===== src/rtl/stack_ctrl_if.sv =====
// Bundle of request/response, SPR strobe and data-memory signals around stack_ctrl.
// Latency: none; plain wiring bundle with no state.
// Backpressure: req_ready gates requests, and mem_ready stretches memory cycles.
interface stack_ctrl_if #(
  parameter int WIDTH = 16
);
  // Control unit request and response
  logic             req_valid;
  logic [1:0]       req_op;
  logic [WIDTH-1:0] req_data;
  logic             req_ready;
  logic             resp_valid;
  logic [WIDTH-1:0] resp_data;
  logic             resp_error;

  // Stack pointer register side
  logic [WIDTH-1:0] sp_value;
  logic             sp_inc;
  logic             sp_dec;
  logic             sp_write;
  logic [WIDTH-1:0] sp_write_data;

  // Data memory port
  logic [WIDTH-1:0] mem_addr;
  logic [WIDTH-1:0] mem_wdata;
  logic             mem_we;
  logic             mem_re;
  logic             mem_ready;
  logic [WIDTH-1:0] mem_rdata;

  // master: the sequencer itself
  modport master (
    input  req_valid, req_op, req_data, sp_value, mem_ready, mem_rdata,
    output req_ready, resp_valid, resp_data, resp_error,
           sp_inc, sp_dec, sp_write, sp_write_data,
           mem_addr, mem_wdata, mem_we, mem_re
  );

  // slave: control unit, SPR and memory seen together from outside
  modport slave (
    output req_valid, req_op, req_data, sp_value, mem_ready, mem_rdata,
    input  req_ready, resp_valid, resp_data, resp_error,
           sp_inc, sp_dec, sp_write, sp_write_data,
           mem_addr, mem_wdata, mem_we, mem_re
  );
endinterface


===== src/rtl/stack_ctrl.sv =====
// Stack sequencer: turns PUSH/POP/LOAD requests into SPR strobes and data-memory cycles.
// Latency: error T+1, LOAD T+2, PUSH/POP T+3 plus one cycle per memory wait cycle.
// Backpressure: accepts only in IDLE (req_ready), and memory requests are held until mem_ready.
module stack_ctrl #(
  parameter int               WIDTH       = 16,
  parameter logic [WIDTH-1:0] STACK_TOP   = 16'hFFFF,
  parameter logic [WIDTH-1:0] STACK_LIMIT = 16'hFF00
) (
  input  logic          clock,
  input  logic          reset,
  stack_ctrl_if.master  bus
);

  localparam logic [1:0] OP_PUSH = 2'b00;
  localparam logic [1:0] OP_POP  = 2'b01;
  localparam logic [1:0] OP_LOAD = 2'b10;

  typedef enum logic [1:0] {IDLE, MEM, UPDATE, RESP} state_t;

  state_t           state;
  logic [1:0]       op_q;
  logic [WIDTH-1:0] data_q;

  logic             req_ready_q;
  logic             resp_valid_q;
  logic             resp_error_q;
  logic [WIDTH-1:0] resp_data_q;
  logic             sp_inc_q;
  logic             sp_dec_q;
  logic             sp_write_q;
  logic [WIDTH-1:0] sp_write_data_q;
  logic [WIDTH-1:0] mem_addr_q;
  logic [WIDTH-1:0] mem_wdata_q;
  logic             mem_we_q;
  logic             mem_re_q;

  logic             req_bad;

  // Refuse overflow, underflow and the reserved opcode before any memory or SP side effect
  always_comb begin
    req_bad = 1'b0;
    if (bus.req_op == OP_PUSH && bus.sp_value == STACK_LIMIT) req_bad = 1'b1;
    if (bus.req_op == OP_POP  && bus.sp_value == STACK_TOP)   req_bad = 1'b1;
    if (bus.req_op == 2'b11)                                  req_bad = 1'b1;
  end

  // Sequencer FSM; every output is a register updated here
  always_ff @(posedge clock) begin
    if (reset) begin
      state           <= IDLE;
      op_q            <= OP_PUSH;
      data_q          <= '0;
      req_ready_q     <= 1'b1;
      resp_valid_q    <= 1'b0;
      resp_error_q    <= 1'b0;
      resp_data_q     <= '0;
      sp_inc_q        <= 1'b0;
      sp_dec_q        <= 1'b0;
      sp_write_q      <= 1'b0;
      sp_write_data_q <= '0;
      mem_addr_q      <= '0;
      mem_wdata_q     <= '0;
      mem_we_q        <= 1'b0;
      mem_re_q        <= 1'b0;
    end else begin
      case (state)
        IDLE: begin
          if (bus.req_valid) begin
            op_q        <= bus.req_op;
            data_q      <= bus.req_data;
            req_ready_q <= 1'b0;
            if (req_bad) begin
              resp_valid_q <= 1'b1;
              resp_error_q <= 1'b1;
              resp_data_q  <= bus.sp_value;
              state        <= RESP;
            end else if (bus.req_op == OP_LOAD) begin
              sp_write_q      <= 1'b1;
              sp_write_data_q <= bus.req_data;
              state           <= UPDATE;
            end else if (bus.req_op == OP_PUSH) begin
              // Full-descending: the new word lands just below the current top
              mem_we_q    <= 1'b1;
              mem_addr_q  <= bus.sp_value - WIDTH'(1);
              mem_wdata_q <= bus.req_data;
              state       <= MEM;
            end else begin
              mem_re_q   <= 1'b1;
              mem_addr_q <= bus.sp_value;
              state      <= MEM;
            end
          end
        end
        MEM: begin
          if (bus.mem_ready) begin
            mem_we_q <= 1'b0;
            mem_re_q <= 1'b0;
            if (op_q == OP_POP) resp_data_q <= bus.mem_rdata;
            sp_dec_q <= (op_q == OP_PUSH);
            sp_inc_q <= (op_q == OP_POP);
            state    <= UPDATE;
          end
        end
        UPDATE: begin
          sp_inc_q     <= 1'b0;
          sp_dec_q     <= 1'b0;
          sp_write_q   <= 1'b0;
          resp_valid_q <= 1'b1;
          resp_error_q <= 1'b0;
          if (op_q == OP_LOAD) resp_data_q <= data_q;
          state        <= RESP;
        end
        RESP: begin
          resp_valid_q <= 1'b0;
          resp_error_q <= 1'b0;
          req_ready_q  <= 1'b1;
          state        <= IDLE;
        end
        default: begin
          req_ready_q <= 1'b1;
          state       <= IDLE;
        end
      endcase
    end
  end

  assign bus.req_ready     = req_ready_q;
  assign bus.resp_valid    = resp_valid_q;
  assign bus.resp_error    = resp_error_q;
  assign bus.resp_data     = resp_data_q;
  assign bus.sp_inc        = sp_inc_q;
  assign bus.sp_dec        = sp_dec_q;
  assign bus.sp_write      = sp_write_q;
  assign bus.sp_write_data = sp_write_data_q;
  assign bus.mem_addr      = mem_addr_q;
  assign bus.mem_wdata     = mem_wdata_q;
  assign bus.mem_we        = mem_we_q;
  assign bus.mem_re        = mem_re_q;

endmodule


===== src/flat_wrapper.sv =====
// flat-port wrapper written by rule: the top's interface ports become plain ports
module stack_ctrl_flat 
#(
  parameter int               WIDTH       = 16,
  parameter logic [WIDTH-1:0] STACK_TOP   = 16'hFFFF,
  parameter logic [WIDTH-1:0] STACK_LIMIT = 16'hFF00
)
  (clock, reset, bus_req_valid, bus_req_op, bus_req_data, bus_sp_value, bus_mem_ready, bus_mem_rdata, bus_req_ready, bus_resp_valid, bus_resp_data, bus_resp_error, bus_sp_inc, bus_sp_dec, bus_sp_write, bus_sp_write_data, bus_mem_addr, bus_mem_wdata, bus_mem_we, bus_mem_re);
  stack_ctrl_if #(.WIDTH(WIDTH)) bus_i ();
  input  logic clock;
  input  logic reset;
  input wire logic [$bits(bus_i.req_valid)-1:0] bus_req_valid;
  input wire logic [$bits(bus_i.req_op)-1:0] bus_req_op;
  input wire logic [$bits(bus_i.req_data)-1:0] bus_req_data;
  input wire logic [$bits(bus_i.sp_value)-1:0] bus_sp_value;
  input wire logic [$bits(bus_i.mem_ready)-1:0] bus_mem_ready;
  input wire logic [$bits(bus_i.mem_rdata)-1:0] bus_mem_rdata;
  output wire logic [$bits(bus_i.req_ready)-1:0] bus_req_ready;
  output wire logic [$bits(bus_i.resp_valid)-1:0] bus_resp_valid;
  output wire logic [$bits(bus_i.resp_data)-1:0] bus_resp_data;
  output wire logic [$bits(bus_i.resp_error)-1:0] bus_resp_error;
  output wire logic [$bits(bus_i.sp_inc)-1:0] bus_sp_inc;
  output wire logic [$bits(bus_i.sp_dec)-1:0] bus_sp_dec;
  output wire logic [$bits(bus_i.sp_write)-1:0] bus_sp_write;
  output wire logic [$bits(bus_i.sp_write_data)-1:0] bus_sp_write_data;
  output wire logic [$bits(bus_i.mem_addr)-1:0] bus_mem_addr;
  output wire logic [$bits(bus_i.mem_wdata)-1:0] bus_mem_wdata;
  output wire logic [$bits(bus_i.mem_we)-1:0] bus_mem_we;
  output wire logic [$bits(bus_i.mem_re)-1:0] bus_mem_re;
  assign bus_i.req_valid = bus_req_valid;
  assign bus_i.req_op = bus_req_op;
  assign bus_i.req_data = bus_req_data;
  assign bus_i.sp_value = bus_sp_value;
  assign bus_i.mem_ready = bus_mem_ready;
  assign bus_i.mem_rdata = bus_mem_rdata;
  assign bus_req_ready = bus_i.req_ready;
  assign bus_resp_valid = bus_i.resp_valid;
  assign bus_resp_data = bus_i.resp_data;
  assign bus_resp_error = bus_i.resp_error;
  assign bus_sp_inc = bus_i.sp_inc;
  assign bus_sp_dec = bus_i.sp_dec;
  assign bus_sp_write = bus_i.sp_write;
  assign bus_sp_write_data = bus_i.sp_write_data;
  assign bus_mem_addr = bus_i.mem_addr;
  assign bus_mem_wdata = bus_i.mem_wdata;
  assign bus_mem_we = bus_i.mem_we;
  assign bus_mem_re = bus_i.mem_re;
  stack_ctrl #(.WIDTH(WIDTH), .STACK_TOP(STACK_TOP), .STACK_LIMIT(STACK_LIMIT)) u_core (.clock(clock), .reset(reset), .bus(bus_i));
endmodule

===== config.mk =====
export PLATFORM = asap7
export DESIGN_NAME = stack_ctrl_flat
export DESIGN_NICKNAME = d
export VERILOG_FILES = /design/src/rtl/stack_ctrl_if.sv /design/src/rtl/stack_ctrl.sv /design/src/flat_wrapper.sv
export SDC_FILE = /design/constraint.sdc
export NUM_CORES = 1
export LEC_CHECK = 0
export ABC_CLOCK_PERIOD_IN_PS = 250
export BUFFER_PORTS_ARGS = -buffer_cell BUFx2_ASAP7_75t_R
export CELL_PAD_IN_SITES_DETAIL_PLACEMENT = 1
export CELL_PAD_IN_SITES_GLOBAL_PLACEMENT = 2
export CORE_ASPECT_RATIO = 0.8
export CORE_UTILIZATION = 24
export CORNER = BC
export CTS_CLUSTER_SIZE = 40
export DETAILED_ROUTE_END_ITERATION = 8
export GPL_ROUTABILITY_DRIVEN = 0
export HOLD_SLACK_MARGIN = 15.0
export MAX_ROUTING_LAYER = M5
export PLACE_DENSITY = 0.68
export SYNTH_ARGS = -nofsm -noshare
export SYNTH_HDL_FRONTEND = slang
export SYNTH_SLANG_ARGS = --single-unit

===== constraint.sdc =====
# times in ps, capacitances in fF
create_clock -name clock -period 250 [get_ports clock]
set_clock_uncertainty 5 [all_clocks]
set_input_delay 50 -clock clock [delete_from_list [all_inputs] [get_ports clock]]
set_output_delay 50 -clock clock [all_outputs]
set_load 3 [all_outputs]

==> results of run 1 <==
## through the flow
stage	setup slack, ps	setup TNS (ps)	cell area [µm²]	cells
floorplan	-18.6	-352	72.1	594
global placement	-9.81	-258	84.0	820
detailed placement	-10.1	-306	84.0	820
CTS	36.5	0	88.4	853
global route	27.8	0	88.4	853
finish	35.5	0	88.4	853
## critical path, cell delays in order, from the launching register on
cell and delay (ps):
DFFHQNx1 56, AND2x2 35, OA211x2 44, AND2x4 28
AND3x1 19, AOI211x1 11
## logic make-up after synthesis
group | count (synthesis) | share of synthesized area
compound gates | 173 | 0.268
simple gates | 167 | 0.216
buf+inv | 151 | 0.117
flops | 92 | 0.375
xor+xnor | 11 | 0.0249
## how the worst max path moves through the flow
stage / from / to / cells after the start
after floorplan: bus_sp_value[1] / u_core.bus.mem_addr[10] / 9
after global placement: bus_sp_value[1] / u_core.bus.mem_addr[14] / 7
after detailed placement: bus_sp_value[1] / u_core.bus.mem_addr[14] / 7
after CTS: u_core.state[1] / u_core.bus.mem_addr[7] / 5
after global routing: u_core.state[1] / u_core.bus.mem_wdata[1] / 4
final: u_core.state[1] / u_core.bus.mem_addr[7] / 5
## cell usage after synthesis (all sizes together) (2+ instances only)
cell    instances  area share
INV            99       0.061
OA211          94        0.15
DFFHQN         92        0.37
NAND2          77       0.094
BUF            52       0.056
AO21           50       0.061
NOR2           36       0.044
AND4           23       0.033
XNOR2          10       0.023
AND3            8      0.0098
OA21            7       0.010
OAI21           7       0.011
AOI211          6       0.015
OR3             6      0.0086
AND2            5      0.0069
OR2             4      0.0049
OR4             4      0.0061
AOI21           3      0.0049
NAND3           2      0.0045
OAI22           2      0.0041
OR5             2      0.0037
## per-layer routing
layer,part of all wire,up-vias
M4,0.070,83
M5,0.039,0
M6,0,0
M2,0.46,3059
M3,0.43,249
M1,-,2273
M7,0,-
## sequential cells by signal, summed over array words and instances, names as in the netlist, 2 cells and up
register                  flops
u_core.bus.mem_addr          16
u_core.bus.mem_wdata         16
u_core.bus.resp_data         16
u_core.bus.sp_write_data     16
u_core.data_q                16
u_core.op_q                   2
u_core.state                  2
## layout make-up
class,count,area (µm²)
Clock inverter,2,0.219
Sequential cell,92,26.8
Tap cell,112,3.27
Clock buffer,14,2.90
Fill cell,1673,203
Inverter,99,4.34
Multi-Input combinational cell,351,36.5
Timing Repair Buffer,183,14.3
## report_power, final
| part | internal, µW | switching [µW] | total, µW |
|---|---|---|---|
| clock | 332 | 217 | 549 |
| combinational | 218 | 239 | 457 |
| sequential | 630 | 33.3 | 663 |
==> results by group, run 1 <==
Timing
  • Fin crit share: 0.858
  • Setup violators final: 0
  • Final Hold Fails: 0
  • Fmax achieved: about 4.7 GHz
  • Worst hold slack: 26.5 ps
  • RSZ-0062 raised after global routing: no
  • Final Max Slew Viols: 0
  • Worst slew pin tran: approximately 84 ps
  • Slew headroom: 0.738
  • Final min period: roughly 210 ps

Die
  • I/O pin count: 126
  • Core area: 291 µm²
  • Starting Density: 0.245
  • Num rows: 56
  • Die Wd: 21.3 µm
  • Die height: about 17 µm
  • Total Die Area: 372 µm²

Placement
  • Port bufs: ~130
  • HPWL after detailed placement: 1530 µm

CTS
  • Number of CTS-inserted buffers: 9
  • Clk Latency, worst-skew pair: between 50 and 60 ps
  • Clk buf depth: 2
  • Post-CTS setup buffers: 0
  • CTS Sinks: a little over 90
  • CTS resizes: 0
  • Clk slew on worst S/H paths: between 20 and 25 ps
  • CTS tree: done
  • CTS H-tree depth: 3
  • CTS root buffer: BUFx4
  • Post-CTS Hold Buffers: 17

Global route
  • M4 GRT Util: 0.0244
  • Grt M3 use: 0.117
  • Vias in the first global route: 5317
  • Global-route wire length before repair: roughly 3000 µm
  • Largest net degree at the start of global routing: 36
  • Global Route Usage Sum: 0.0842
  • Total grt overflow: 0
  • M2 usage: 0.158
  • GR peak layer: M2

Layout
  • Most common cell after layout, fill and taps aside: BUFx2
  • Core Util, Final: 0.303
  • Most frequent cells in the layout: BUFx2 (142), INVx1 (98), OA211x2 (94)
  • Ant diodes: 0
  • Layout area overhead: 23.5%
  • Share of layout cells above drive strength 1: 0.445
  • Fin nets: 790

Routing
  • Drt total wl: 1980 µm
  • M2 Wirelength: 908 µm
  • Post-route antenna net violation count: 0
  • M4 Wirelength: 139 µm
  • DR vias: 5664
  • DRC: 0
  • WL M3: between 800 and 900 µm
  • Avg WL per Cell: between 2 and 2.5 µm
  • Initial DRT Pass Iterations: 3
  • Avg Vias per Cell: 6.64
  • Initial DRC count: 112

Synth
  • Net count after synthesis: 648
  • Syn avg cell area: 0.120 µm²
  • Mapped Cells: 594
  • Cell variety after synth: 33
  • Synthesized cell area: 71.6 µm²
  • Yosys Warn Count: 1
  • Seq/Total Area, Yosys: 0.375
  • Top_reg_cell synth: DFFHQNx1
  • FF+latch count, synth: 92
  • Ys async rst share: 0

Hold path
  • Hold path depth: 3
  • Hold EP: u_core.bus.sp_write_data[5]
  • Min-Delay Path Class: in2reg
  • Hold Startpoint: bus_req_data[5]

Run
  • Max cap viols: 0

Power and ir drop
  • LEAKAGE: around 0.056 µW
  • Overall Power: between 1500 and 2000 µW
  • PD cells: about 19000 nW/µm²
  • VDD IR-drop max: between 3000 and 4000 µV

Setup path
  • Worst Reg-to-Reg Cells: 5
  • CP max FO: 13
  • Crit. End Element: flop
  • Reg2reg start: u_core.state[1]
  • Setup slack, reg-to-reg: 35 ps
  • Critical Path Start Type: flop
  • CP arrival: 247 ps
  • Reg2reg end: u_core.bus.mem_addr[7]
  • Setup Crit Path Kind: reg2reg
  • Required @ worst endpoint: about 280 ps

Outcome
  • Outcome: complete, no violations
Note: power is estimated with default switching activity, not from simulation.
==> inputs of run 2 (changes only) <==
--- a/config.mk
+++ b/config.mk
@@ -5,7 +5,7 @@
 export SDC_FILE = /design/constraint.sdc
 export NUM_CORES = 1
 export LEC_CHECK = 0
-export ABC_CLOCK_PERIOD_IN_PS = 250
+export ABC_CLOCK_PERIOD_IN_PS = 200
 export BUFFER_PORTS_ARGS = -buffer_cell BUFx2_ASAP7_75t_R
 export CELL_PAD_IN_SITES_DETAIL_PLACEMENT = 1
 export CELL_PAD_IN_SITES_GLOBAL_PLACEMENT = 2
@@ -17,7 +17,7 @@
 export GPL_ROUTABILITY_DRIVEN = 0
 export HOLD_SLACK_MARGIN = 15.0
 export MAX_ROUTING_LAYER = M5
-export PLACE_DENSITY = 0.68
+export PLACE_DENSITY = 0.65
 export SYNTH_ARGS = -nofsm -noshare
 export SYNTH_HDL_FRONTEND = slang
 export SYNTH_SLANG_ARGS = --single-unit
==> constraint.sdc (replaced) <==
# times in ps, capacitances in fF
create_clock -name clock -period 200 [get_ports clock]
set_clock_uncertainty 5 [all_clocks]
set_input_delay 40 -clock clock [delete_from_list [all_inputs] [get_ports clock]]
set_output_delay 40 -clock clock [all_outputs]
set_load 3 [all_outputs]
==> results by group, run 2 (synthesized netlist as in run 1, its figures left out) <==
Placement
  • HPWL after detailed placement: 1610 µm (+5.7%)
  • Port bufs: 125 (unchanged)
  • Pre-CTS setup slack: -51.1 ps (-41.0 ps)

Routing
  • DRC: 0 (unchanged)
  • Initial DRC count: 70 (-38%)
  • Initial DRT Pass Iterations: 4 (+1)
  • Post-route antenna net violation count: 0 (unchanged)
  • Avg WL per Cell: 2.28 µm (-1.7%)
  • Drt total wl: 2010 µm (+1.4%)
  • Avg Vias per Cell: 6.60 (-0.67%)
  • DR vias: 5804 (+2.5%)

Timing
  • Setup violators final: 0 (unchanged)
  • Slew headroom: 0.735 (-0.00330)
  • Final Hold Fails: 0 (unchanged)
  • Setup tns final: 0 ps (unchanged)
  • RSZ-0062 raised after global routing: no
  • Final Max Slew Viols: 0 (unchanged)
  • Worst slew pin tran: 84.9 ps (+1.06 ps)
  • Fmax achieved: 5.08 GHz
  • Final worst setup slack: 3.30 ps (-32.2 ps)
  • Final min period: between 150 and 200 ps
  • Fin crit share: 0.984

Power and ir drop
  • VDD IR-drop max: 5050 µV (+27%)
  • Overall Power: 1910 µW (+14%)
  • LEAKAGE: 0.0579 µW (+2.8%)
  • PD cells: 21200 nW/µm² (+12%)

Die
  • Total Die Area: 372 µm² (unchanged)
  • Die Wd: 21.3 µm (unchanged)
  • Num rows: 56 (unchanged)
  • Starting Density: 0.245 (unchanged)
  • Die height: 17.4 µm (unchanged)
  • I/O pin count: 126 (unchanged)
  • Core area: 291 µm² (unchanged)

Outcome
  • Outcome: complete, no violations

Setup path
  • Setup Crit Path Kind: in2reg
  • CP arrival: 232 ps (-16 ps)
  • Required @ worst endpoint: 235 ps (-48 ps)
  • Critical Path Start Type: input port
  • CP max FO: 3 (-10)
  • Crit. End Element: flop

CTS
  • Clk buf depth: 2 (unchanged)
  • CTS tree: done
  • CTS root buffer: BUFx4
  • Clk slew on worst S/H paths: 20 ps (-3 ps)
  • Number of CTS-inserted buffers: 9 (unchanged)
  • CTS Sinks: 92 (unchanged)
  • CTS H-tree depth: 3 (unchanged)
  • Clk Latency, worst-skew pair: 48 ps (-2 ps)

Global route
  • Grt M3 use: 0.130 (+0.0131)
  • M4 GRT Util: 0.0226 (-0.00188)
  • Vias in the first global route: 5882 (+11%)
  • GR peak layer: M2
  • Largest net degree at the start of global routing: 55 (+53%)
  • Global-route wire length before repair: 3080 µm (+4.3%)
  • Global Route Usage Sum: 0.0861 (+0.00196)
  • Total grt overflow: 0 (unchanged)
  • M2 usage: 0.150 (-0.00729)

Layout
  • Most common cell after layout, fill and taps aside: BUFx2
  • Fillers: 1686 (+0.78%)
  • Layout area overhead: 25.6%
  • Core Util, Final: 0.308 (+0.00525)
  • Fin nets: 817 (+3.4%)
  • Share of layout cells above drive strength 1: 0.469 (+0.0234)
  • Ant diodes: 0 (unchanged)
  • Most frequent cells in the layout: BUFx2 (151), INVx1 (96), OA211x2 (94)

Run
  • Max cap viols: 0 (unchanged)

Hold path
  • Min-Delay Path Class: in2reg
run 2: cell types whose count changed in the layout (fill, tap and decap cells not counted), sizes merged:
cell / delta
BUF: +27
run 2: report_power, final:
group	leakage (µW)	switching, µW	internal (µW)
clock network	0.00164	243	237
registers	0.0150	41.9	788
logic	0.0413	304	292
total	0.0579	589	1320
run 2: worst paths after layout:
kind	from	slack, ps	cells after the start	endpoint
worst min-delay path	reset	18	4	u_core.bus.req_ready
worst max-delay path	bus_sp_value[1]	3	8	u_core.bus.mem_addr[13]
worst min register to register	u_core.bus.mem_addr[2]	36	1	u_core.bus.mem_addr[2]
worst max register to register	u_core.state[0]	7	7	u_core.bus.mem_we
run 2: repair_timing:
item                                    4_1_cts  5_1_grt
endpoints found under the setup margin        0        8
hold buffers                                 18        6
setup buffers                                 0        0
endpoints found under the hold margin        53        9
gates resized for setup                       0        1
run 2: final cells by class:
type | count | area (µm²) | area share
Multi-Input combinational cell | 351 | 36.5 | 0.406
Sequential cell | 92 | 26.8 | 0.298
Timing Repair Buffer | 210 | 17.0 | 0.189
Inverter | 99 | 4.37 | 0.0487
Tap cell | 112 | 3.27 | 0.0363
Clock buffer | 14 | 1.85 | 0.0206
Clock inverter | 2 | 0.146 | 0.00162
run 2: through the flow:
step | area, µm² | hold WS [ps] | std cells
2_1_floorplan | 72.1 | 34.1 | 594
3_3_place_gp | 86.1 | 36.0 | 840
3_5_place_dp | 86.1 | 36.0 | 840
4_1_cts | 89.4 | 15.1 | 874
5_1_grt | 89.9 | 15.1 | 880
6_report | 89.9 | 18.3 | 880
run 2: worst max-delay path: stages:
cell	delay (ps)
BUFx2	13
OR5x2	42
OR5x2	41
OR4x2	35
BUFx3	16
NOR2x1	8
XNOR2x2	26
AOI21x1	8
run 2: routing by layer:
layer | routed length [µm] | share of wire | vias to the layer above
M7 | 0 | 0 | -
M6 | 0 | 0 | 0
M5 | 83 | 0.041 | 0
M4 | 126 | 0.063 | 95
M3 | 932 | 0.46 | 224
M2 | 866 | 0.43 | 3158
M1 | - | - | 2327
==> inputs of run 3 (changes only) <==
--- a/config.mk
+++ b/config.mk
@@ -18,6 +18,7 @@
 export HOLD_SLACK_MARGIN = 15.0
 export MAX_ROUTING_LAYER = M5
 export PLACE_DENSITY = 0.65
+export SETUP_SLACK_MARGIN = 30.0
 export SYNTH_ARGS = -nofsm -noshare
 export SYNTH_HDL_FRONTEND = slang
 export SYNTH_SLANG_ARGS = --single-unit
==> results by group, run 3 (synthesized netlist as in run 1, its figures left out) <==
Power and ir drop
  • Comb power frac: 0.344 (+0.031)
  • Net switching power: 633 µW (+7.5%)
  • Power Internal: 1330 µW (+1.1%)
  • Clock power share: 0.234 (-0.018)
  • LEAKAGE: 0.0642 µW (+11%)
  • VDD IR-drop max: 4590 µV (-9.2%)
  • Sw frac: 0.322 (+0.0132)
  • Reg power frac: 0.421 (-0.014)
  • PD cells: 20700 nW/µm² (-2.2%)

Routing
  • Drt total wl: 2210 µm (+9.9%)
  • DR vias: 6131 (+5.6%)
  • Post-route antenna net violation count: 0 (unchanged)
  • Initial DRC count: 133 (+90%)
  • Avg WL per Cell: 2.41 µm (+5.6%)
  • M2 Wirelength: 960 µm (+11%)
  • Initial DRT Pass Iterations: 4 (unchanged)
  • M4 Wirelength: 152 µm (+21%)
  • Avg Vias per Cell: 6.69 (+1.5%)
  • DRC: 0 (unchanged)
  • WL M3: 1000 µm (+7.7%)

Timing
  • Final min period: 191 ps (-5.77 ps)
  • Worst hold slack: 18.0 ps (-0.258 ps)
  • Final Hold Fails: 0 (unchanged)
  • Fin crit share: 0.955 (-0.0289)
  • Setup violators final: 0 (unchanged)
  • Worst slew pin tran: 103 ps (+17.7 ps)
  • Final Max Slew Viols: 0 (unchanged)
  • RSZ-0062 raised after global routing: yes
  • Fmax achieved: 5.24 GHz (+3.0%)
  • Slew headroom: 0.679 (-0.0552)

Die
  • Die height: 17.4 µm (unchanged)
  • Starting Density: 0.245 (unchanged)
  • Core area: 291 µm² (unchanged)
  • Num rows: 56 (unchanged)
  • Total Die Area: 372 µm² (unchanged)
  • Die Wd: 21.3 µm (unchanged)
  • I/O pin count: 126 (unchanged)

Setup path
  • Max stage delay on crit path: 55 ps (+13 ps)
  • CP arrival: 228 ps (-4 ps)
  • Highest-delay cell along the critical path: DFFHQNx2
  • Critical path cell sequence: BUFx6f > OR2x2 > AO32x2 > NAND2x2 > BUFx6f > AO21x1
  • Required @ worst endpoint: 237 ps (+2 ps)
  • Setup Crit Path Kind: reg2reg
  • Crit. End Element: flop
  • CP max FO: 8 (+5)
  • Most frequent CP cell: BUFx6f
  • Critical Path Start Type: flop

Layout
  • Most common cell after layout, fill and taps aside: BUFx2
  • Ant diodes: 0 (unchanged)
  • Fin nets: 853 (+4.4%)
  • Layout area overhead: 32.4%
  • Share of layout cells above drive strength 1: 0.499 (+0.0300)
  • Most frequent cells in the layout: BUFx2 (137), INVx1 (97), OA211x2 (94)
  • Core Util, Final: 0.325 (+0.0167)

CTS
  • CTS tree: done
  • Clk buf depth: 2 (unchanged)
  • Clk slew on worst S/H paths: 23 ps (+3 ps)
  • Clk Latency, worst-skew pair: 49 ps (about the same)
  • CTS root buffer: BUFx4
  • CTS Sinks: 92 (unchanged)
  • Number of CTS-inserted buffers: 9 (unchanged)
  • CTS H-tree depth: 3 (unchanged)

Global route
  • Global-route wire length before repair: 3260 µm (+5.8%)
  • Total grt overflow: 0 (unchanged)
  • Vias in the first global route: 5992 (+1.9%)
  • Global Route Usage Sum: 0.0919 (+0.00577)
  • Largest net degree at the start of global routing: 57 (+3.6%)

Placement
  • Port bufs: 125 (unchanged)
  • HPWL after detailed placement: 1600 µm (-0.71%)

Hold path
  • Min-Delay Path Class: in2reg

Run
  • Max cap viols: 0 (unchanged)

Outcome
  • Outcome: complete, no violations
## run 3: cell count changes in the layout (fill, tap and decap cells not counted), moves of 2 or more
cell / change
NAND2x2: +5
OR2x6: +3
BUFx3: +28
BUFx2: -14
BUFx4f: +4
NAND2x1: -5
INVx5: +2
INVx2: -2
BUFx6f: +10
## run 3: area by class of cell
cell class | count | area, µm²
multi-input cells | 356 | 37.7
clock buffers | 12 | 1.50
fillers | 1721 | 197
inverters | 99 | 4.37
repair buffers | 241 | 20.7
clock inverters | 4 | 0.350
flip-flops and latches | 92 | 26.8
well taps | 112 | 3.27
## run 3: through the flow
stage | cell area, µm² | std cells | total power [µW] | setup slack (ps) | TNS, ps
floorplan | 72.6 | 594 | 1300 | -58.3 | -2164
global placement | 85.9 | 836 | 1440 | -51.6 | -2268
detailed placement | 85.9 | 836 | 1450 | -52.9 | -2356
CTS | 91.9 | 890 | 1940 | 11.9 | 0
global route | 94.7 | 916 | 2030 | 6.03 | 0
finish | 94.7 | 916 | 1970 | 9.07 | 0
## run 3: power groups by stage
stage | clock network, µW | logic, µW | registers [µW]
2_1_floorplan | 0 | 446 | 849
3_3_place_gp | 0 | 582 | 858
3_5_place_dp | 0 | 588 | 859
4_1_cts | 468 | 644 | 830
5_1_grt | 486 | 708 | 832
6_report | 461 | 677 | 828
## run 3: worst max-delay path: cells and delay by family, from the launching register on
family,cells,cell delay (ps)
flops,1,55
simple gates,2,34
compound gates,2,50
buf+inv,2,35
## run 3: metal layers
metal,GRT usage,share of wire,vias to the layer above
M1,-,-,2409
M4,0.0226,0.069,88
M5,0.0219,0.041,0
M2,0.162,0.43,3361
M6,-,0,0
M7,-,0,-
M3,0.137,0.45,273
## run 3: path summary, 6_finish.rpt
check | startpoint | endpoint | slack, ps | depth (start not counted)
setup / recovery | u_core.state[0] | u_core.bus.resp_data[14] | 9 | 6
hold / removal | bus_req_data[12] | u_core.bus.sp_write_data[12] | 18 | 3
setup reg to reg | u_core.state[0] | u_core.bus.resp_data[14] | 9 | 6
hold reg to reg | u_core.bus.mem_addr[8] | u_core.bus.mem_addr[8] | 37 | 1
## run 3: repair_timing
action / 4_1_cts / 5_1_grt
endpoints found under the setup margin: 87 / 96
gates cloned: 7 / 3
setup buffers: 14 / 19
pin swaps: 11 / 11
gates resized for setup: 36 / 12
endpoints found under the hold margin: 49 / 7
hold buffers: 17 / 4
